$ cat config.mk
export PLATFORM = asap7
export DESIGN_NAME = mfp_sonar_ranger
export DESIGN_NICKNAME = d
export VERILOG_FILES = /design/src/rtl/mfp_sonar_ranger.sv
export SDC_FILE = /design/constraint.sdc
export NUM_CORES = 1
export LEC_CHECK = 0
export ABC_AREA = 1
export ABC_CLOCK_PERIOD_IN_PS = 405
export BUFFER_PORTS_ARGS = -buffer_cell BUFx2_ASAP7_75t_R
export CELL_PAD_IN_SITES_DETAIL_PLACEMENT = 1
export CELL_PAD_IN_SITES_GLOBAL_PLACEMENT = 2
export CORE_ASPECT_RATIO = 1.1
export CORE_UTILIZATION = 42
export CORNER = TC
export DETAILED_ROUTE_END_ITERATION = 7
export PLACE_DENSITY_LB_ADDON = 0.1
export SETUP_SLACK_MARGIN = 20.0
export SYNTH_ARGS = -nofsm -noshare
export SYNTH_HDL_FRONTEND = slang
export SYNTH_SLANG_ARGS = --single-unit
$ cat constraint.sdc
# times in ps, capacitances in fF
create_clock -name clk -period 405 [get_ports clk]
set_input_delay 81 -clock clk [delete_from_list [all_inputs] [get_ports clk]]
set_output_delay 81 -clock clk [all_outputs]
set_load 1 [all_outputs]
$ cat src/rtl/mfp_sonar_ranger.sv
// mfp_sonar_ranger: periodic HC-SR04 trigger plus echo timer reporting whole centimetres for IO_Sonar
module mfp_sonar_ranger #(
    parameter int CLK_HZ     = 50_000_000,
    parameter int TRIG_US    = 10,
    parameter int PERIOD_MS  = 60,
    parameter int TIMEOUT_US = 30000,
    parameter int CM_US      = 58
) (
    input  logic        clk,
    input  logic        reset,
    input  logic        enable,
    input  logic        echo,
    output logic        trig,
    output logic [15:0] distance,
    output logic        valid,
    output logic        timeout,
    output logic        busy
);
    localparam int          US_CYC      = CLK_HZ / 1_000_000;
    localparam logic [31:0] TRIG_CYC    = TRIG_US * US_CYC;
    localparam logic [31:0] PERIOD_CYC  = PERIOD_MS * 1000 * US_CYC;
    localparam logic [31:0] TIMEOUT_CYC = TIMEOUT_US * US_CYC;
    localparam logic [31:0] CM_CYC      = CM_US * US_CYC;

    typedef enum logic [1:0] {IDLE, TRIG, WAIT_RISE, MEASURE} state_t;

    state_t      r_state, w_next;
    logic        r_echo_m, r_echo_s, r_echo_d;
    logic [31:0] r_period, r_timer, r_sub;
    logic [15:0] r_cm, w_cm_inc;
    logic        w_rise, w_fall, w_tout, w_done, w_res;

    always_comb begin
        w_rise   = r_echo_s & ~r_echo_d;
        w_fall   = ~r_echo_s & r_echo_d;
        w_tout   = r_timer == TIMEOUT_CYC - 1;
        w_cm_inc = (r_sub == CM_CYC - 1 && r_cm != 16'hFFFE) ? r_cm + 16'd1 : r_cm;
        w_next   = r_state;
        case (r_state)
            IDLE:      w_next = (enable && r_period == '0) ? TRIG : IDLE;
            TRIG:      w_next = (r_timer == TRIG_CYC - 1) ? WAIT_RISE : TRIG;
            WAIT_RISE: w_next = w_rise ? MEASURE : (w_tout ? IDLE : WAIT_RISE);
            MEASURE:   w_next = (w_fall || w_tout) ? IDLE : MEASURE;
            default:   w_next = IDLE;
        endcase
        w_done = r_state == MEASURE && w_fall;
        w_res  = (r_state == WAIT_RISE || r_state == MEASURE) && w_next == IDLE;
    end

    assign busy = r_state != IDLE;

    // distance takes the count including the final cycle, so it equals floor(width/CM_CYC)
    always_ff @(posedge clk) begin
        if (reset) begin
            r_state  <= IDLE;
            r_echo_m <= 1'b0;
            r_echo_s <= 1'b0;
            r_echo_d <= 1'b0;
            r_period <= '0;
            r_timer  <= '0;
            r_sub    <= '0;
            r_cm     <= '0;
            trig     <= 1'b0;
            distance <= '0;
            valid    <= 1'b0;
            timeout  <= 1'b0;
        end else begin
            r_state  <= w_next;
            r_echo_m <= echo;
            r_echo_s <= r_echo_m;
            r_echo_d <= r_echo_s;
            trig     <= w_next == TRIG;
            r_period <= (r_state == IDLE && w_next == TRIG) ? PERIOD_CYC - 1 :
                        (r_period != '0) ? r_period - 1 : '0;
            r_timer  <= (w_next != r_state || r_state == IDLE) ? '0 : r_timer + 1;
            r_sub    <= (r_state != MEASURE) ? '0 : (r_sub == CM_CYC - 1) ? '0 : r_sub + 1;
            r_cm     <= (r_state != MEASURE) ? '0 : w_cm_inc;
            valid    <= w_res;
            distance <= w_res ? (w_done ? w_cm_inc : 16'hFFFF) : distance;
            timeout  <= w_res ? ~w_done : timeout;
        end
    end
endmodule
==> results_dict.tcl, run 1 <==
set metrics [dict create \
    pin_count 24 \
    viasPerCell 6.28 \
    rows 62 \
    totalWireLength_mm 1.86 \
    htree_levels 4 \
    numPortBuffers 23 \
    place_hpwl_mm 1.40 \
    place.gp.congestion 0.546 \
    globalRouteOverflowTotal 0 \
    place_ws_ps 34.8 \
    vias 6663 \
    ctsHoldBuffers 0 \
    area_delta_synth_final_pct 10.2 \
    start_util_pct 42.6 \
    die-height_um 18.9 \
    crit_path_cell_trace "NAND2x2 -> NOR2x1 -> NAND2x2 -> NOR2x2 -> NAND3x2 -> NOR3x2 -> NAND2x2 -> AOI21x1 -> OAI21x1 -> BUFx10 -> NOR2x1" \
    cp_common_cell "NAND2x2" \
    power.density_mw_per_mm2 11200 \
    slew_viol_final 0 \
    total_power_mw 1.35 \
    core-area_um2 257 \
    power_leakage_nw 110 \
    worst_slew_pin_slew_ps 127 \
    startpoint_type "flip-flop" \
    ys_ff_latch 136 \
    critPathMaxFanout 32 \
    drt_iter0_drc 77 \
    hold_viol 0 \
    synth-simple-area-share_pct 39.0 \
    crit_slowest_cell "DFFHQNx1" \
    fin_area_um2 121 \
    diodes 0 \
    yosysUniqueCellTypes 32 \
    syn_area_per_cell_um2 0.123 \
    status "complete, no violations" \
    finClkSkew_ps 6.35 \
    rrSetupSlack_ps 39 \
    slew_headroom_pct 60.3 \
    cts_setup_buffers 0 \
    layout-drive-gt1-share_pct 21.0 \
    grt_pass1_vias 6888 \
    die_area_um2 329 \
    yosysSeqAreaShare_pct 36.3 \
    fin_nets 929 \
    yosysWarnings 1 \
    synth_xor_area_share_pct 5.13 \
    instances_no_fill 1061 \
    synthCells 887 \
    clk_transition_reported_paths_ps 16 \
    synth_comb_area_leader "simple AND/OR/NAND/NOR gates" \
    clock_latency_ps 86 \
    critPathKind "reg -> reg" \
    crit_buf_inv 1 \
    rsz0062_at_grt "false" \
    ant_nets 0 \
    whs_ps 18.4 \
    grt_pass1_wl_mm 3.10 \
    syn_area_um2 109 \
    placed_area_um2 114 \
    synthAdderAreaFrac_pct 0 \
    end_kind "flip-flop" \
    wl_per_cell_um 1.75 \
    cts_resized 0 \
    peakVddDrop_mv 7.18 \
    cts_tree "done" \
    fillerInstances 1683 \
    finalCritPeriodShare_pct 90.4 \
    finalSetupViolCount 0 \
    arrival_ps 441 \
    dp.cells 1026 \
    drc_errors 0 \
    grt_max_degree 33 \
    min_period_ps 366 \
    cts_buffers 17 \
    final_core_util_pct 47.0 \
    drtPass1Iterations 4 \
    finalSetupTns_ps 0 \
    worst_path_dominant_cell_family "simple AND/OR/NAND/NOR gates" \
    synth.net_count 891 \
    cts_root_buffer "BUFx4" \
    critPathRequiredTime_ps 480 \
    cts.path.max_buffers 2 \
    setup_ws_ps 38.9 \
    drv_cap 0 \
    synth_compound_gate_area_share_pct 13.4 \
    grt_use_total_pct 7.10 \
    die_w_um 17.4 \
    cts_num_sinks 136 \
    cpPeakStageDelay_ps 66 \
    hold_class "in -> reg" \
    fmax_mhz 2730 \
]
[synthesized netlist by cell type]
cell type,n,area (um2)
AND2x2,39,3.41
AND2x4,1,0.146
AND3x1,46,4.02
AND4x1,7,0.714
AND5x1,2,0.233
AO21x1,28,2.45
AO221x1,1,0.146
AOI211x1,5,0.875
AOI21x1,42,4.90
BUFx2,16,1.17
BUFx3,1,0.0875
BUFx6f,3,0.437
DFFHQNx1,136,39.7
INVx1,114,4.99
INVx2,3,0.175
NAND2x1,138,12.1
NAND2x2,3,0.437
NAND3x1,18,2.89
NAND3x2,1,0.292
NOR2x1,146,12.8
NOR2x2,14,2.04
NOR3x1,7,1.12
NOR3x2,1,0.292
OA211x2,1,0.117
OA21x2,19,1.94
OAI21x1,36,4.20
OR2x2,10,0.875
OR3x1,9,0.787
OR4x1,3,0.306
OR5x1,2,0.233
XNOR2x2,5,0.802
XOR2x2,30,4.81
[kinds of logic (layout without fill, tap and decap cells)]
group | after synthesis | count (layout)
and+or+nand+nor | 447 | 447
xor gates and xnor gates | 35 | 35
buffers and inverters | 137 | 187
AOI/OAI and AO/OA | 132 | 132
DFF | 136 | 136
[worst reg2reg max path: cells and delay by family (launching register included)]
kind | cells | stage delay (ps)
AOI/OAI and AO/OA | 2 | 36
and+or+nand+nor | 8 | 216
DFF | 1 | 66
buffers and inverters | 1 | 39
[power breakdown]
group | switching (mW) | internal (mW) | leakage, nW
registers | 0.0389 | 0.474 | 29.9
clock network | 0.171 | 0.296 | 9.05
logic | 0.217 | 0.152 | 71.3
total | 0.427 | 0.922 | 110
[state kept, by name (all words and copies together) (netlist names)]
register	cells
valid	1
r_echo_d	1
r_echo_m	1
r_cm	16
r_echo_s	1
r_state	2
timeout	1
r_sub	32
r_period	32
trig	1
distance	16
r_timer	32
[cells in the final DEF (no fill, tap or decap), types with 10 or more instances in the layout]
master	count
NOR2x1	146
NAND2x1	138
DFFHQNx1	136
INVx1	114
AND3x1	46
AOI21x1	42
AND2x2	39
OAI21x1	36
XOR2x2	30
AO21x1	28
BUFx2	24
BUFx10	23
OA21x2	19
NAND3x1	18
BUFx3	15
NOR2x2	14
OR2x2	10
[worst paths after layout]
path | cells after the start | endpoint | from
worst max-delay path | 11 | r_timer[21] | r_period[0]
worst min-delay path | 2 | r_echo_m | echo
worst max register to register | 11 | r_timer[21] | r_period[0]
worst min register to register | 1 | r_echo_s | r_echo_m
[area by class of cell]
type	count	area, um2	share of cell area [%]
multi-input cells	614	62.9	52.1
flip-flops and latches	136	39.7	32.9
clock buffers	27	5.66	4.69
inverters	117	5.16	4.28
well taps	124	3.62	3.00
repair buffers	39	3.19	2.65
clock inverters	4	0.423	0.351
[per-layer routing]
metal,routed length [um],track usage [%],up-vias
M4,61,1.80,33
M5,29,1.78,0
M6,0,0,0
M3,932,14.8,117
M2,835,16.0,3651
M7,0,0,-
M1,-,-,2862
(Power assumes the default switching activity.)
==> run 2: changes to the inputs <==
--- a/config.mk
+++ b/config.mk
@@ -6,12 +6,12 @@
 export NUM_CORES = 1
 export LEC_CHECK = 0
 export ABC_AREA = 1
-export ABC_CLOCK_PERIOD_IN_PS = 405
+export ABC_CLOCK_PERIOD_IN_PS = 450
 export BUFFER_PORTS_ARGS = -buffer_cell BUFx2_ASAP7_75t_R
 export CELL_PAD_IN_SITES_DETAIL_PLACEMENT = 1
 export CELL_PAD_IN_SITES_GLOBAL_PLACEMENT = 2
 export CORE_ASPECT_RATIO = 1.1
-export CORE_UTILIZATION = 42
+export CORE_UTILIZATION = 45
 export CORNER = TC
 export DETAILED_ROUTE_END_ITERATION = 7
 export PLACE_DENSITY_LB_ADDON = 0.1
==> constraint.sdc (replaced) <==
# times in ps, capacitances in fF
create_clock -name clk -period 450 [get_ports clk]
set_input_delay 90 -clock clk [delete_from_list [all_inputs] [get_ports clk]]
set_output_delay 90 -clock clk [all_outputs]
set_load 1 [all_outputs]
==> run 2 against run 1 <==
Utilization rose by 2.9 points. Clock power fell by 13%. Sequential share of layout area rose by 0.31 points. Wire length down 3.4%. Flip-flop and latch count unchanged. Critical endpoint is now r_sub[28]. Highest routed layer unchanged.
==> results_dict.tcl, run 2 (synthesis results as in run 1) <==
set metrics [dict create \
    cts_buffers 17 \
    place_ws_ps 50.6 \
    hold_class "in -> reg" \
    hp-start "echo" \
    swShare_pct 32.6 \
    ctsHoldBuffers 0 \
    grt_pass1_vias 6805 \
    finalSetupViolCount 0 \
    cts_setup_buffers 0 \
    cts_resized 0 \
    rrSetupSlack_ps 55 \
    rsz0062_at_grt "false" \
    viasPerCell 6.28 \
    cts_tree "done" \
    start_util_pct 45.6 \
    pwr-share-seq_pct 38.7 \
    end_kind "flip-flop" \
    min_period_ps 395 \
    cts.path.max_buffers 2 \
    placed_area_um2 114 \
    layout-drive-gt1-share_pct 20.3 \
    drv_cap 0 \
    drtPass1Iterations 4 \
    critPathMaxFanout 6 \
    r2r-start "r_sub[2]" \
    grt_use_total_pct 7.37 \
    whs_path_depth 2 \
    layout_commonest_cell "NOR2x1" \
    power.density_mw_per_mm2 9970 \
    fillerInstances 1651 \
    whs_ps 30.8 \
    rows 60 \
    slew_viol_final 0 \
    drt_iter0_drc 84 \
    finalSetupTns_ps 0 \
    die_w_um 16.9 \
    place.gp.congestion 0.551 \
    peakVddDrop_mv 4.67 \
    fin_nets 920 \
    htree_levels 4 \
    layout_common_cells "NOR2x1, NAND2x1, DFFHQNx1" \
    grt_max_degree 33 \
    arrival_ps 467 \
    cts_root_buffer "BUFx4" \
    status "complete, no violations" \
    rr_worst_depth 9 \
    numPortBuffers 23 \
    place_hpwl_mm 1.36 \
    clk_transition_reported_paths_ps 15 \
    power_leakage_nw 108 \
    diodes 0 \
    pin_count 24 \
    whs_endpoint "r_echo_m" \
    hold_viol 0 \
    vias 6592 \
    critPathKind "reg -> reg" \
    setup_ws_ps 54.6 \
    cts_num_sinks 136 \
    clock_latency_ps 85 \
    totalWireLength_mm 1.80 \
    fin_area_um2 119 \
    grt_pass1_wl_mm 3.05 \
    finalCritPeriodShare_pct 87.9 \
    core-area_um2 240 \
    wl_per_cell_um 1.71 \
    die_area_um2 310 \
    power_frac_clock_pct 34.0 \
    p_switching_mw 0.388 \
    internal_power_mw 0.802 \
    startpoint_type "flip-flop" \
    largestRegisters "r_period (32), r_sub (32), r_timer (32)" \
    reg2reg_to "r_sub[28]" \
    area_delta_synth_final_pct 9.20 \
    pwr-share-comb_pct 27.3 \
    slew_headroom_pct 57.7 \
    critPathRequiredTime_ps 521 \
    ant_nets 0 \
    drc_errors 0 \
    finClkSkew_ps 6.79 \
    globalRouteOverflowTotal 0 \
    worst_slew_pin_slew_ps 135 \
    fmax_mhz 2530 \
    die-height_um 18.4 \
]
## run 2: stage by stage
step	instances	power (mW)	util, %
floorplan	887	0.767	-
global placement	1017	0.794	47.4
detailed placement	1017	0.801	47.4
CTS	1049	1.20	49.8
global route	1049	1.23	49.8
finish	1049	1.19	49.8
## run 2: per-layer routing
| metal | up-vias | global-route usage [%] | wire, um |
|---|---|---|---|
| M7 | - | 0 | 0 |
| M6 | 0 | 0 | 0 |
| M5 | 0 | 1.61 | 24 |
| M4 | 30 | 1.71 | 65 |
| M3 | 124 | 15.3 | 911 |
| M2 | 3593 | 17.2 | 795 |
| M1 | 2845 | - | - |
## run 2: final cells by class
type | count | area [um2] | area share, %
timing repair buffer | 30 | 2.35 | 1.97
sequential | 136 | 39.7 | 33.2
clock inverter | 10 | 0.904 | 0.757
multi-input combinational | 614 | 62.9 | 52.6
inverter | 117 | 5.16 | 4.32
tap | 120 | 3.50 | 2.93
clock buffer | 22 | 5.00 | 4.19
## run 2: how the worst max path moves through the flow
| stage | startpoint | endpoint | slack [ps] | depth (start not counted) |
|---|---|---|---|---|
| 2_1_floorplan | r_timer[0] | r_timer[10] | 77 | 10 |
| 3_3_place_gp | r_sub[2] | r_sub[28] | 59 | 9 |
| 3_5_place_dp | r_sub[2] | r_sub[28] | 51 | 9 |
| 4_1_cts | r_sub[2] | r_sub[28] | 52 | 9 |
| 5_1_grt | r_sub[2] | r_sub[28] | 32 | 9 |
| 6_report | r_sub[2] | r_sub[28] | 55 | 9 |
## run 2: power groups by stage
stage | clock network (mW) | registers, mW | logic (mW)
finish | 0.405 | 0.461 | 0.325
global route | 0.422 | 0.463 | 0.346
CTS | 0.411 | 0.462 | 0.329
detailed placement | 0 | 0.474 | 0.327
global placement | 0 | 0.472 | 0.321
floorplan | 0 | 0.469 | 0.298
## run 2: worst max-delay path: stages (launching register included)
cell and delay (ps):
DFFHQNx1 77, NOR2x1 36, NAND3x1 40, NOR3x1 38, NAND3x1 51, NOR2x2 30
NAND2x1 35, NOR2x1 32, AOI21x1 17, OA21x2 25
==> run 3: changes to the inputs <==
--- a/config.mk
+++ b/config.mk
@@ -6,12 +6,12 @@
 export NUM_CORES = 1
 export LEC_CHECK = 0
 export ABC_AREA = 1
-export ABC_CLOCK_PERIOD_IN_PS = 450
+export ABC_CLOCK_PERIOD_IN_PS = 387
 export BUFFER_PORTS_ARGS = -buffer_cell BUFx2_ASAP7_75t_R
 export CELL_PAD_IN_SITES_DETAIL_PLACEMENT = 1
 export CELL_PAD_IN_SITES_GLOBAL_PLACEMENT = 2
 export CORE_ASPECT_RATIO = 1.1
-export CORE_UTILIZATION = 45
+export CORE_UTILIZATION = 42
 export CORNER = TC
 export DETAILED_ROUTE_END_ITERATION = 7
 export PLACE_DENSITY_LB_ADDON = 0.1
==> constraint.sdc (replaced) <==
# times in ps, capacitances in fF
create_clock -name clk -period 387 [get_ports clk]
set_input_delay 77.4 -clock clk [delete_from_list [all_inputs] [get_ports clk]]
set_output_delay 77.4 -clock clk [all_outputs]
set_load 1 [all_outputs]
==> run 3 against run 2 <==
Cell area grew 2.1%. Flip-flop and latch count stayed put. Critical path depth increased by 2. Non-clock buffer count increased by 20. Wire length is 3.8% higher. Highest routed layer unchanged.
==> results_dict.tcl, run 3 (synthesis results as in run 1) <==
set metrics [dict create \
    status "complete, no violations" \
    critPathRequiredTime_ps 464 \
    grt_use_total_pct 7.10 \
    clk_transition_reported_paths_ps 16 \
    drv_cap 0 \
    numPortBuffers 23 \
    critPathKind "reg -> reg" \
    finalSetupTns_ps 0 \
    layout-drive-gt1-share_pct 22.3 \
    fillerInstances 1705 \
    clock_latency_ps 85 \
    drtPass1Iterations 3 \
    layout_commonest_cell "NOR2x1" \
    cts_buffers 17 \
    hold_viol 0 \
    power_frac_clock_pct 34.8 \
    hold_class "in -> reg" \
    end_kind "flip-flop" \
    pwr-share-comb_pct 28.1 \
    worst_slew_pin_slew_ps 122 \
    arrival_ps 426 \
    place.gp.congestion 0.539 \
    finalCritPeriodShare_pct 90.3 \
    cts_num_sinks 136 \
    diodes 0 \
    startpoint_type "flip-flop" \
    rows 62 \
    core-area_um2 257 \
    swShare_pct 31.1 \
    cts_tree "done" \
    power.density_mw_per_mm2 11800 \
    viasPerCell 6.37 \
    fin_nets 940 \
    pin_count 24 \
    die_w_um 17.4 \
    p_switching_mw 0.449 \
    min_period_ps 349 \
    vias 6825 \
    totalWireLength_mm 1.87 \
    grt_max_degree 33 \
    slew_headroom_pct 61.8 \
    die-height_um 18.9 \
    largestRegisters "r_period (32), r_sub (32), r_timer (32)" \
    total_power_mw 1.44 \
    power_leakage_nw 113 \
    drt_iter0_drc 60 \
    wl_per_cell_um 1.74 \
    area_delta_synth_final_pct 11.5 \
    rsz0062_at_grt "false" \
    dp.cells 1031 \
    start_util_pct 42.6 \
    drc_errors 0 \
    ant_nets 0 \
    cts.path.max_buffers 2 \
    cts_root_buffer "BUFx4" \
    critPathMaxFanout 32 \
    htree_levels 4 \
    place_hpwl_mm 1.40 \
    grt_pass1_wl_mm 3.12 \
    globalRouteOverflowTotal 0 \
    ctsHoldBuffers 0 \
    finClkSkew_ps 6.75 \
    instances_no_fill 1071 \
    layout_common_cells "NOR2x1, NAND2x1, DFFHQNx1" \
    grt_pass1_vias 6909 \
    finalSetupViolCount 0 \
    internal_power_mw 0.994 \
    slew_viol_final 0 \
    fmax_mhz 2860 \
    final_core_util_pct 47.5 \
    die_area_um2 329 \
    peakVddDrop_mv 6.33 \
    pwr-share-seq_pct 37.1 \
]
[run 3: cell types whose count changed in the layout (fill, tap and decap cells not counted), sizes merged]
cell  change
INV       -5
BUF      +23
[run 3: per-stage QoR]
step / cell area (um2) / worst slack [ps] / hold WS [ps]
after floorplan: 109 / 22.6 / 48.9
after CTS: 121 / 20.7 / 15.2
final: 122 / 37.6 / 17.3
after global placement: 115 / 21.4 / 49.2
after global routing: 122 / 24.8 / 12.9
after detailed placement: 115 / 16.7 / 50.3
[run 3: area by class of cell]
cell class / instances / area [um2] / area share [%]
Clock buffer: 25 / 5.85 / 4.79
Clock inverter: 5 / 0.437 / 0.359
Inverter: 117 / 5.21 / 4.27
Multi-Input combinational cell: 614 / 62.9 / 51.6
Sequential cell: 136 / 39.7 / 32.5
Tap cell: 124 / 3.62 / 2.97
Timing Repair Buffer: 50 / 4.24 / 3.48
[run 3: metal layers]
layer	routed length (um)	vias to the layer above	track usage, %
M1	-	2883	-
M2	832	3753	16.4
M3	929	162	14.7
M4	82	27	1.84
M5	20	0	1.51
M6	0	0	0
M7	0	-	0
[run 3: worst max-delay path, stage by stage (launching register included)]
cell,delay (ps)
DFFHQNx1,66
NAND2x1,23
NOR2x1,27
NAND2x1,22
NOR2x1,25
NAND3x2,26
NOR3x2,28
NAND2x2,18
AOI21x1,14
OAI21x1,19
BUFx12,39
NOR2x1,19
[run 3: power by group through the flow]
stage | sequential, mW | clock [mW] | combinational (mW)
floorplan | 0.545 | 0 | 0.347
global placement | 0.550 | 0 | 0.382
detailed placement | 0.551 | 0 | 0.387
CTS | 0.537 | 0.510 | 0.389
global route | 0.538 | 0.522 | 0.425
finish | 0.536 | 0.502 | 0.405
[run 3: timing repair]
| action | 4_1_cts | 5_1_grt |
|---|---|---|
| setup buffers | 0 | 10 |
| setup endpoints to repair | 32 | 41 |
| hold endpoints to repair | 0 | 0 |
| resized for setup | 2 | 5 |
| cloned | 0 | 0 |
| pin swaps | 0 | 2 |
[run 3: path summary, 6_finish.rpt]
check                                   from     endpoint  slack, ps  cells after the start
worst min register to register      r_echo_m     r_echo_s         50                      1
worst max-delay path            r_period[17]  r_timer[28]         38                     11
worst min-delay path                    echo     r_echo_m         17                      2
worst max register to register  r_period[17]  r_timer[28]         38                     11
